File: config.mk
export PLATFORM = ihp-sg13g2
export DESIGN_NAME = pdm_cic_decim
export DESIGN_NICKNAME = d
export VERILOG_FILES = /design/src/rtl/pdm_cic_decim.sv
export SDC_FILE = /design/constraint.sdc
export NUM_CORES = 1
export LEC_CHECK = 0
export BUFFER_PORTS_ARGS = -buffer_cell sg13g2_buf_2
export CAP_MARGIN = 10
export CORE_ASPECT_RATIO = 1.75
export CORE_MARGIN = 20
export CORE_UTILIZATION = 27
export CTS_CLUSTER_SIZE = 6
export DETAILED_ROUTE_END_ITERATION = 12
export PLACE_DENSITY_LB_ADDON = 0.05
export SLEW_MARGIN = 20
export SYNTH_ARGS = -nofsm -noshare
export SYNTH_HDL_FRONTEND = slang
export SYNTH_SLANG_ARGS = --single-unit
File: constraint.sdc
create_clock -name clk -period 7.9 [get_ports clk]
set_input_delay 1.975 -clock clk [delete_from_list [all_inputs] [get_ports clk]]
set_output_delay 1.975 -clock clk [all_outputs]
set_load 0.05 [all_outputs]
File: src/rtl/pdm_cic_decim.sv
// -----------------------------------------------------------------------------
// pdm_cic_decim
//   PDM microphone front end: generates the microphone bit clock, captures the
//   PDM bitstream once per bit-clock period, and decimates it to signed PCM with
//   a 4th-order CIC (4 integrators at the bit rate, decimate by DECIM, 4 combs
//   at the sample rate), followed by scaling and saturation to DATA_WIDTH.
//
// Ports
//   clk          in   system clock, rising edge
//   rst          in   synchronous active-high reset (wins over en)
//   en           in   run enable; low holds the block idle/cleared (sample holds)
//   pdm_clk      out  microphone bit clock, period 2*PDM_DIV clk cycles
//   pdm_data     in   microphone PDM bitstream
//   sample       out  signed PCM sample, DATA_WIDTH bits
//   sample_valid out  one-cycle strobe when sample updates
// -----------------------------------------------------------------------------
module pdm_cic_decim #(
    parameter int CLK_FREQ    = 44000000,
    parameter int SAMPLE_RATE = 34375,
    parameter int DECIM       = 64,
    parameter int DATA_WIDTH  = 16
) (
    input  logic                  clk,
    input  logic                  rst,
    input  logic                  en,
    output logic                  pdm_clk,
    input  logic                  pdm_data,
    output logic [DATA_WIDTH-1:0] sample,
    output logic                  sample_valid
);

    localparam int PDM_DIV = CLK_FREQ / (2 * SAMPLE_RATE * DECIM);
    localparam int DIV_W   = (PDM_DIV > 1) ? $clog2(PDM_DIV) : 1;
    localparam int LOG2D   = $clog2(DECIM);
    localparam int W       = 2 + 4 * LOG2D;
    localparam int SHIFT   = 4 * LOG2D + 1 - DATA_WIDTH;
    localparam int ORDER   = 4;
    localparam int SETTLE  = 4;

    localparam logic signed [W-1:0] SAT_MAX = W'((1 << (DATA_WIDTH - 1)) - 1);
    localparam logic signed [W-1:0] SAT_MIN = -W'(1 << (DATA_WIDTH - 1));

    // Bit-clock divider and capture
    logic [DIV_W-1:0] div_q, div_d;
    logic             pdm_clk_q, pdm_clk_d;
    logic             capture;

    // Frame / settle bookkeeping
    logic [LOG2D-1:0] frame_q, frame_d;
    logic             frame_close;
    logic [2:0]       settle_q, settle_d;

    // CIC state
    logic signed [W-1:0] integ_q [ORDER];
    logic signed [W-1:0] integ_d [ORDER];
    logic signed [W-1:0] dly_q   [ORDER];
    logic signed [W-1:0] dly_d   [ORDER];
    logic signed [W-1:0] comb_out_q, comb_out_d;
    logic signed [W-1:0] x;
    logic signed [W-1:0] acc;
    logic signed [W-1:0] shifted;

    // comb_go: frame closed last cycle, run the combs.
    // vld_pipe[0]: closed frame is past settling; vld_pipe[1]: comb result ready.
    logic       comb_go_q, comb_go_d;
    logic [1:0] vld_pipe_q, vld_pipe_d;

    logic [DATA_WIDTH-1:0] sample_q, sample_d;
    logic                  sample_valid_q, sample_valid_d;

    always_comb begin
        div_d       = div_q;
        pdm_clk_d   = pdm_clk_q;
        capture     = 1'b0;
        frame_d     = frame_q;
        frame_close = 1'b0;
        settle_d    = settle_q;
        comb_out_d  = comb_out_q;
        x           = pdm_data ? {{(W-1){1'b0}}, 1'b1} : {W{1'b1}};
        acc         = '0;
        shifted     = '0;
        sample_d    = sample_q;
        for (int i = 0; i < ORDER; i++) begin
            integ_d[i] = integ_q[i];
            dly_d[i]   = dly_q[i];
        end

        // Toggle every PDM_DIV cycles; the 0->1 toggle is the capture edge.
        if (div_q == DIV_W'(PDM_DIV - 1)) begin
            div_d     = '0;
            pdm_clk_d = !pdm_clk_q;
            capture   = !pdm_clk_q;
        end else begin
            div_d = div_q + DIV_W'(1);
        end

        // Integrators chained within one capture so the cascade adds no
        // extra bit-rate delay.
        if (capture) begin
            acc = x;
            for (int i = 0; i < ORDER; i++) begin
                integ_d[i] = integ_q[i] + acc;
                acc        = integ_d[i];
            end
            if (frame_q == LOG2D'(DECIM - 1)) begin
                frame_d     = '0;
                frame_close = 1'b1;
            end else begin
                frame_d = frame_q + LOG2D'(1);
            end
        end

        if (frame_close && settle_q != 3'(SETTLE))
            settle_d = settle_q + 3'd1;

        comb_go_d     = frame_close;
        vld_pipe_d[0] = frame_close && (settle_q == 3'(SETTLE));
        vld_pipe_d[1] = vld_pipe_q[0];

        // Combs run on the cycle after the close; the last integrator is
        // stable then because captures are at least 2 cycles apart.
        if (comb_go_q) begin
            acc = integ_q[ORDER-1];
            for (int i = 0; i < ORDER; i++) begin
                dly_d[i] = acc;
                acc      = acc - dly_q[i];
            end
            comb_out_d = acc;
        end

        shifted = comb_out_q >>> SHIFT;
        if (vld_pipe_q[1]) begin
            if (shifted > SAT_MAX)
                sample_d = SAT_MAX[DATA_WIDTH-1:0];
            else if (shifted < SAT_MIN)
                sample_d = SAT_MIN[DATA_WIDTH-1:0];
            else
                sample_d = shifted[DATA_WIDTH-1:0];
        end
        sample_valid_d = vld_pipe_q[1];
    end

    always_ff @(posedge clk) begin
        if (rst || !en) begin
            div_q          <= '0;
            pdm_clk_q      <= 1'b0;
            frame_q        <= '0;
            settle_q       <= '0;
            comb_out_q     <= '0;
            comb_go_q      <= 1'b0;
            vld_pipe_q     <= '0;   // drops any sample still in the comb pipe
            sample_valid_q <= 1'b0;
            for (int i = 0; i < ORDER; i++) begin
                integ_q[i] <= '0;
                dly_q[i]   <= '0;
            end
            if (rst)
                sample_q <= '0;     // en low alone keeps the last sample
        end else begin
            div_q          <= div_d;
            pdm_clk_q      <= pdm_clk_d;
            frame_q        <= frame_d;
            settle_q       <= settle_d;
            comb_out_q     <= comb_out_d;
            comb_go_q      <= comb_go_d;
            vld_pipe_q     <= vld_pipe_d;
            sample_q       <= sample_d;
            sample_valid_q <= sample_valid_d;
            for (int i = 0; i < ORDER; i++) begin
                integ_q[i] <= integ_d[i];
                dly_q[i]   <= dly_d[i];
            end
        end
    end

    assign pdm_clk      = pdm_clk_q;
    assign sample       = sample_q;
    assign sample_valid = sample_valid_q;

endmodule

==> results of run 1 <==
==> stage by stage <==
step | total power (W) | cells | setup WS [ps]
floorplan | 0.00189 | 3470 | 1450
global placement | 0.00191 | 3257 | 490
detailed placement | 0.00191 | 3257 | 446
CTS | 0.00350 | 3316 | 836
global route | 0.00357 | 3316 | 261
finish | 0.00346 | 3316 | 756
==> path summary, 6_finish.rpt <==
| path | start | to | cells after the start |
|---|---|---|---|
| worst max-delay path | pdm_data | integ_q[3][25] | 30 |
| worst min-delay path | vld_pipe_q[0] | vld_pipe_q[1] | 1 |
| worst max register to register | integ_q[0][1] | integ_q[3][25] | 33 |
| worst min register to register | vld_pipe_q[0] | vld_pipe_q[1] | 1 |
==> cells in the mapped netlist (all sizes together), types with 65 or more instances <==
cell type  instances  area (sq um)
a221oi            65           943
xor2              74          1070
nand3             97           880
a21oi            269          2520
buf              400          3560
nand2            342          2490
o21ai            195          1770
nor2             435          3180
xnor2            258          3740
and2              84           762
nor3             109          1030
nand2b            90           822
inv              112           610
dfrbpq           259         12700
==> registers in the layout, summed over array words and instances (netlist names) <==
signal / cells
integ_q: 104
pdm_clk: 1
comb_go_q: 1
comb_out_q: 17
vld_pipe_q: 2
div_q: 4
dly_q: 104
sample_valid: 1
sample: 16
frame_q: 6
settle_q: 3
==> power groups by stage <==
stage,logic [W],registers (W),clock network (W)
after floorplan,0.0000968,0.00179,0
after global placement,0.000114,0.00179,0
after detailed placement,0.000115,0.00179,0
after CTS,0.000116,0.00178,0.00161
after global routing,0.000133,0.00178,0.00166
final,0.000115,0.00178,0.00156
==> cells by family after synthesis <==
logic type	Yosys count
and+or+nand+nor	1460
buffers and inverters	512
muxes	26
AOI/OAI and AO/OA	622
xor gates and xnor gates	332
DFF	259
other	1
==> final cells by class <==
class	count	area [sq um]
Tie cell	259	1880
Clock inverter	2	16.3
Sequential cell	259	12700
Clock buffer	57	2590
Timing Repair Buffer	187	1400
Inverter	112	610
Multi-Input combinational cell	2440	24300
Fill cell	10400	107000
==> metal layers <==
layer	wire [microns]	global-route usage [%]	part of all wire [%]
Metal5	0	0	0
Metal2	46500	14.8	61
Metal3	28700	7.52	37
Metal4	1500	0.0158	2.0
==> run summary, run 1 <==
Clock Latency Late Sink: 300 ps
Total Die Area: 0.187 sq mm
Critical Path End Type: register
Final hold vios: 0
Pleak: 6800 nW
Detail Route Antenna Nets: 0
Synthesized area: 0.0412 sq mm
WP data required: 8070 ps
XOR/XNOR share of the synthesized area: 11.7%
Clock Sink Count: 259
Sw frac: 17.0%
Post-cts hold buffer count: 0
Share of post-route cells with drive strength above 1: 3.86%
Initial drt markers: 814
Total global-route track usage: 5.42%
Final core occ: 28.9%
Vias: 19.9k
Total internal power: 0.00286 W
Site Rows: 135
Drt wl/cell: 23.1 microns
Fmax: 140 MHz
Yosys cell types: 42
Yosys warning count: 1
Die Ht: 557 microns
Post-cts sizing count: 0
Register area share after synthesis: 30.8%
Setup TNS: 0 ps
CTS tree: built
GRT Residual Overflow: 0
Tcrit/Tclk final: 90.4%
Crit path time final: 7140 ps
# H-tree levels: 3
Critical-path top delay cell: a221oi_1
Critical path type: in2reg
Tap cells: 0
Drt first pass iters: 4
CORE AREA: 0.150 sq mm
Worst EP arrival: 7320 ps
Worst-path maximum fanout: 7
RSZ-0062 raised after global routing: no
Max_slew headroom: 71.8%
First-pass GRT wire length: 124000 microns
Reg2reg setup slack: 2120 ps
WHS: 261 ps
Initial antenna violation count: 1
GPL Wtd Cong: 0.457
Routed vias/inst: 5.99
Worst setup skew after layout: 11.9 ps
Portion of netlist area occupied by mux cells: 1.15%
Post CTS Setup Buffer Count: 0
Post-synthesis compound-gate area fraction: 15.4%
Hold WC Path Type: reg2reg
Final instance area: 0.0435 sq mm
Most common cell after layout, fill and taps aside: nor2_1
Max Cap Viol: 0
Crit path buf inv count: 2
Final setup viols: 0
Total CTS buffers: 53
Simple-Gate Fraction of Synth Area: 30.8%
Combinational fraction of design power: 3.3%
Sequential fraction of design power: 51.5%
Port Buf Inserts: 21
Ys flop type: dfrbpq_1
Placed Area: 0.0409 sq mm
Worst VDD drop: 1.91 mV
Run status: completed
NetSw: 0.000587 W
Detailed Place HPWL: 59500 microns
Post-synthesis cell count: 3212
CP max stage delay: 360 ps
Clk network pwr share: 45.2%
Crit-path leading delay family: compound AO/OA/AOI/OAI gates
Longest Clk Path Bufs: 3
Clock Root Buffer: buf_16
Commonest cells after routing, fill and taps aside: 428 x nor2_1, 339 x nand2_1, 259 x dfrbpq_1, 259 x tiehi, 258 x xnor2_1
CTS clk-pin slew, worst paths: 20 ps
Final #Nets: 3316
Final wirelength: 76700 microns
Synth Register Bits: 259
Largest family of logic cells by synthesized area: simple AND/OR/NAND/NOR gates
Io pins: 22
Final Max Tran Viols: 0
Layout area overhead: 5.60%
# DRC: 0
Crit path launch type: input pin
Ant diodes: 0
Initial Util: 27.4%
Vias in the first global route: 19.8k
Worst slew pin tran: 708 ps
Die width: 335 microns
Largest net degree at the start of global routing: 9
Power Dens Cells: 79.5 mW/mm^2
Synthesized area per cell: 12.8 sq um
Most common cell on crit path: a221oi_1
Max-fanout violation count: 0
Note: power is estimated with default switching activity, not from simulation.
==> run 2, diff against run 1 <==
--- a/config.mk
+++ b/config.mk
@@ -5,13 +5,13 @@
 export SDC_FILE = /design/constraint.sdc
 export NUM_CORES = 1
 export LEC_CHECK = 0
-export BUFFER_PORTS_ARGS = -buffer_cell sg13g2_buf_2
 export CAP_MARGIN = 10
 export CORE_ASPECT_RATIO = 1.75
 export CORE_MARGIN = 20
 export CORE_UTILIZATION = 27
 export CTS_CLUSTER_SIZE = 6
 export DETAILED_ROUTE_END_ITERATION = 12
+export DONT_BUFFER_PORTS = 1
 export PLACE_DENSITY_LB_ADDON = 0.05
 export SLEW_MARGIN = 20
 export SYNTH_ARGS = -nofsm -noshare
==> run 2 against run 1 <==
Compared with the run above: cell area fell by 0.48%; clock power barely moved; maximum frequency rose by 1.9%; core utilization fell by 0.14 points; global-route usage rose by 0.11 points; largest power group unchanged.
==> run summary, run 2 (synthesis results as in run 1) <==
Drt first pass iters: 4 (unchanged)
Run status: completed
Detail Route Antenna Nets: 0 (unchanged)
Most common cell on crit path: a221oi_1
Post CTS Setup Buffer Count: 0 (unchanged)
Total global-route track usage: 5.53% (+0.11 points)
GPL Wtd Cong: 0.457 (-0.13%)
Max-fanout violation count: 0 (unchanged)
Max Cap Viol: 0 (unchanged)
Hold Crit Start: vld_pipe_q[0]
Worst-path maximum fanout: 50 (+43)
Crit path launch type: input pin
Total internal power: 0.00286 W (about the same)
Critical path type: in2reg
Longest Clk Path Bufs: 3 (unchanged)
Final #Nets: 3292 (-0.72%)
Fillers: 10.5k (+0.30%)
Critical Path End Type: register
Worst Reg2Reg Path Length in Cells: 29 (-12%)
Vias in the first global route: 19.7k (-0.77%)
Total CTS buffers: 53 (unchanged)
CORE AREA: 0.150 sq mm (unchanged)
Total Die Area: 0.187 sq mm (unchanged)
Register area: 0.0127 sq mm (unchanged)
Power Dens Cells: 79.9 mW/mm^2 (+0.58%)
Clk network pwr share: 45.3% (about the same)
Largest net degree at the start of global routing: 51 (+42)
Io pins: 22 (unchanged)
Post-cts hold buffer count: 0 (unchanged)
Initial Util: 27.4% (unchanged)
Critical-path top delay cell: a221oi_1
Die width: 335 microns (unchanged)
Most common cell after layout, fill and taps aside: nor2_1
Worst Hold End: vld_pipe_q[1]
Tcrit/Tclk final: 88.7% (-1.7 points)
Pleak: 6810 nW (+0.12%)
Reg2reg setup slack: 2200 ps (+80 ps)
Crit-path leading delay family: simple AND/OR/NAND/NOR gates
Drt wl/cell: 23.6 microns (+2.3%)
WHS: 274 ps (+12.9 ps)
Crit path buf inv count: 1 (-1)
Crit path time final: 7010 ps (-134 ps)
Clock Latency Late Sink: 310 ps (about the same)
Worst reg2reg endpoint: comb_out_q[25]
Sw frac: 17.1% (+0.095 points)
Tap cells: 0 (unchanged)
Max_slew headroom: 78.4% (+6.6 points)
Biggest regs: dly_q: 104 flops, integ_q: 104 flops, comb_out_q: 17 flops
Vias: 19.6k (-1.6%)
GRT Residual Overflow: 0 (unchanged)
Worst VDD drop: 3.06 mV (+60%)
Worst setup skew after layout: 11.4 ps (-0.550 ps)
Worst Hold Depth: 1 (unchanged)
CTS clk-pin slew, worst paths: 20 ps (about the same)
Setup TNS: 0 ps (unchanged)
Hold WC Path Type: reg2reg
Fmax: 143 MHz (+1.9%)
Post-cts sizing count: 0 (unchanged)
Final setup viols: 0 (unchanged)
# DRC: 0 (unchanged)
Initial drt markers: 768 (-5.7%)
Commonest cells after routing, fill and taps aside: 428 x nor2_1, 339 x nand2_1, 259 x dfrbpq_1, 259 x tiehi, 258 x xnor2_1
Sequential fraction of design power: 51.4% (about the same)
Port Buf Inserts: 0 (-100%)
Die Ht: 557 microns (unchanged)
# H-tree levels: 3 (unchanged)
Site Rows: 135 (unchanged)
Final Max Tran Viols: 0 (unchanged)
Combinational fraction of design power: 3.3% (about the same)
Routed vias/inst: 5.94 (-0.88%)
Worst EP arrival: 7190 ps (-130 ps)
Worst slew pin tran: 541 ps (-167 ps)
Clock Root Buffer: buf_16
R2r startpoint: dly_q[0][0]
CP max stage delay: 350 ps (about the same)
RSZ-0062 raised after global routing: no
CTS tree: built
Layout area overhead: 5.09%
First-pass GRT wire length: 125000 microns (+1.1%)
Area of the multi-input gates: 0.0243 sq mm (unchanged)
WP data required: 8080 ps (about the same)
Final wirelength: 77800 microns (+1.5%)
NetSw: 0.000591 W (+0.65%)
Share of post-route cells with drive strength above 1: 3.28% (-0.58 points)
Initial antenna violation count: 0 (-1)
Detailed Place HPWL: 60000 microns (+0.96%)
Ant diodes: 0 (unchanged)
Final hold vios: 0 (unchanged)
Clock Sink Count: 259 (unchanged)
-- run 2: cell count changes in the layout (fill, tap and decap cells not counted), sizes merged --
cell / previous run / this run
buf: 244 / 220
-- run 2: final cells by class --
class | count | area share (%)
clock buffers | 57 | 5.97
clock inverters | 2 | 0.0377
multi-input cells | 2440 | 56.2
repair buffers | 163 | 2.74
inverters | 112 | 1.41
tie cells | 259 | 4.34
flip-flops and latches | 259 | 29.3
-- run 2: how the worst max path moves through the flow --
| stage | start | slack (ps) | end | depth (start not counted) |
|---|---|---|---|---|
| finish | pdm_data | 890 | integ_q[3][25] | 29 |
| global route | pdm_data | 270 | integ_q[3][25] | 29 |
| CTS | pdm_data | 850 | integ_q[3][25] | 29 |
| detailed placement | pdm_data | 490 | integ_q[3][25] | 29 |
| global placement | pdm_data | 570 | integ_q[3][25] | 29 |
| floorplan | pdm_data | 1450 | integ_q[3][25] | 40 |
-- run 2: power groups by stage --
stage                     Sequential (W)  Combinational [W]  Clock, W
final                            0.00178           0.000112   0.00157
after global routing             0.00178           0.000130   0.00167
after CTS                        0.00178           0.000113   0.00161
after detailed placement         0.00179           0.000113         0
after global placement           0.00179           0.000112         0
after floorplan                  0.00179          0.0000968         0
-- run 2: worst register-to-register path: cells and delay by family (launching register included) --
family | cells | stage delay (ps)
compound gates | 15 | 3190
simple gates | 12 | 1750
flops | 1 | 250
xor+xnor | 2 | 380
-- run 2: stage by stage --
stage	area, sq um	setup slack, ps	utilization, %	std cells	power, W
2_1_floorplan	43100	1450	-	3470	0.00189
3_3_place_gp	40700	568	27.0	3233	0.00190
3_5_place_dp	40700	487	27.0	3233	0.00191
4_1_cts	43300	852	28.8	3292	0.00350
5_1_grt	43300	269	28.8	3292	0.00358
6_report	43300	890	28.8	3292	0.00346
-- run 2: routing by layer --
layer   routed length, microns  global-route usage, %  up-vias
Metal1                       -                      -    10700
Metal2                   47600                   15.3     8618
Metal3                   29100                   7.61      217
Metal4                    1090                0.00675        2
Metal5                       2                      0        -
==> run 3, diff against run 2 <==
==> constraint.sdc (replaced) <==
create_clock -name clk -period 7.9 [get_ports clk]
set_input_delay 1.975 -clock clk [delete_from_list [all_inputs] [get_ports clk]]
set_output_delay 1.975 -clock clk [all_outputs]
set_load 0.005 [all_outputs]
==> run 3 against run 2 <==
Compared with the run above: sequential power about the same; clock skew increased by 14 ps; sequential share of layout area about the same; hold slack got worse by 19 ps; worst setup slack better by 48 ps; combinational power about the same; die area is the same; power down 0.24%; first-iteration DRC count fell by 4.0%; critical endpoint unchanged; largest power group unchanged.
==> run summary, run 3 (synthesis results as in run 1) <==
Run status: completed
Commonest cells after routing, fill and taps aside: 428 x nor2_1, 339 x nand2_1, 259 x dfrbpq_1, 259 x tiehi, 258 x xnor2_1
Hold WC Path Type: reg2reg
Final #Nets: 3294 (+0.061%)
Longest Clk Path Bufs: 3 (unchanged)
Post-cts sizing count: 0 (unchanged)
GRT Residual Overflow: 0 (unchanged)
Worst reg2reg endpoint: comb_out_q[25]
Io pins: 22 (unchanged)
Initial drt markers: 737 (-4.0%)
Crit path time final: 6960 ps (-47.7 ps)
# DRC: 0 (unchanged)
Layout area overhead: 5.13% (about the same)
First-pass GRT wire length: 125000 microns (-0.36%)
Total global-route track usage: 5.47% (-0.059 points)
Drt wl/cell: 23.5 microns (-0.76%)
Clock Root Buffer: buf_16
Worst Hold Depth: 1 (unchanged)
Vias in the first global route: 19.8k (+0.66%)
Placed cell count: 3235 (+0.062%)
Power Dens Cells: 79.7 mW/mm^2 (-0.27%)
Drt first pass iters: 6 (+2)
CP Capture Point: integ_q[3][25]
Clock Latency Late Sink: 310 ps (about the same)
Fillers: 10.4k (-0.70%)
Total Die Area: 0.187 sq mm (unchanged)
Reg2reg setup slack: 2140 ps (-60 ps)
Final wirelength: 77300 microns (-0.70%)
Final setup viols: 0 (unchanged)
CP max stage delay: 370 ps (+20 ps)
Pleak: 6820 nW (+0.20%)
Tcrit/Tclk final: 88.1% (-0.60 points)
Max_slew headroom: 75.8% (-2.6 points)
Site Rows: 135 (unchanged)
Most common cell after layout, fill and taps aside: nor2_1
CORE AREA: 0.150 sq mm (unchanged)
Die width: 335 microns (unchanged)
Worst VDD drop: 2.26 mV (-26%)
Largest net degree at the start of global routing: 51 (unchanged)
Max Cap Viol: 0 (unchanged)
Share of post-route cells with drive strength above 1: 3.28% (about the same)
Ant diodes: 0 (unchanged)
Crit path from: pdm_data
Critical path type: in2reg
Routed vias/inst: 5.98 (+0.75%)
Final Max Tran Viols: 0 (unchanged)
CTS clk-pin slew, worst paths: 20 ps (about the same)
Total CTS buffers: 53 (unchanged)
Clock Sink Count: 259 (unchanged)
Worst slew pin tran: 607 ps (+65.7 ps)
Critical Path End Type: register
Worst setup skew after layout: 25.6 ps (+14.2 ps)
Detailed Place HPWL: 59600 microns (-0.68%)
Die Ht: 557 microns (unchanged)
Tap cells: 0 (unchanged)
Worst EP arrival: 7150 ps (-40 ps)
Final hold vios: 0 (unchanged)
Register area: 0.0127 sq mm (unchanged)
R2r startpoint: dly_q[0][0]
# H-tree levels: 3 (unchanged)
Biggest regs: dly_q: 104 flops, integ_q: 104 flops, comb_out_q: 17 flops
Fmax: 144 MHz (+0.69%)
Detail Route Antenna Nets: 0 (unchanged)
Crit path launch type: input pin
Initial antenna violation count: 0 (unchanged)
Worst-path maximum fanout: 50 (unchanged)
Area of the multi-input gates: 0.0243 sq mm (unchanged)
Final Non-Filler Cells: 3294 (+0.061%)
Initial Util: 27.4% (unchanged)
CTS tree: built
Setup TNS: 0 ps (unchanged)
Vias: 19.7k (+0.81%)
RSZ-0062 raised after global routing: no
Post CTS Setup Buffer Count: 0 (unchanged)
WP data required: 8090 ps (about the same)
Worst Reg2Reg Path Length in Cells: 28 (-3.4%)
Port Buf Inserts: 0 (unchanged)
Critical-path top delay cell: a221oi_1
Max-fanout violation count: 0 (unchanged)
Post-cts hold buffer count: 0 (unchanged)
GPL Wtd Cong: 0.457 (about the same)
## run 3: cell count changes in the layout (fill, tap and decap cells not counted)
cell	before	now
buf_1	162	164
## run 3: critical path: cells and delay by family
family,cells,cell delay [ps]
AOI/OAI and AO/OA,11,2310
muxes,2,320
xor gates and xnor gates,1,180
and+or+nand+nor,15,2340
## run 3: worst min-delay path by stage
stage | endpoint | slack [ps] | start
after floorplan | vld_pipe_q[1] | 240 | vld_pipe_q[0]
final | vld_pipe_q[1] | 260 | vld_pipe_q[0]
after global routing | vld_pipe_q[1] | 260 | vld_pipe_q[0]
after global placement | vld_pipe_q[1] | 250 | vld_pipe_q[0]
after CTS | vld_pipe_q[1] | 260 | vld_pipe_q[0]
after detailed placement | vld_pipe_q[1] | 250 | vld_pipe_q[0]
## run 3: routing by layer
metal	track usage, %	routed length (microns)
Metal2	14.7	46400
Metal3	7.79	29600
Metal4	0.0383	1310
Metal5	0	1
## run 3: power by group
part	internal (W)	switching [W]
clock network	0.00105	0.000505
registers	0.00178	0.000000342
logic	0.0000346	0.0000777
## run 3: cell type report
| cell class | instances | area share [%] |
|---|---|---|
| clock buffer | 57 | 5.97 |
| clock inverter | 2 | 0.0377 |
| inverter | 112 | 1.41 |
| multi-input combinational | 2440 | 56.2 |
| sequential | 259 | 29.3 |
| tie | 259 | 4.34 |
| timing repair buffer | 165 | 2.77 |
## run 3: through the flow
stage	hold slack, ps	cell area, sq um	worst slack (ps)	power [W]	util, %
floorplan	244	43100	1450	0.00189	-
global placement	249	40700	572	0.00190	27.1
detailed placement	251	40700	513	0.00191	27.1
CTS	258	43300	930	0.00350	28.8
global route	265	43300	351	0.00358	28.8
finish	255	43300	938	0.00345	28.8
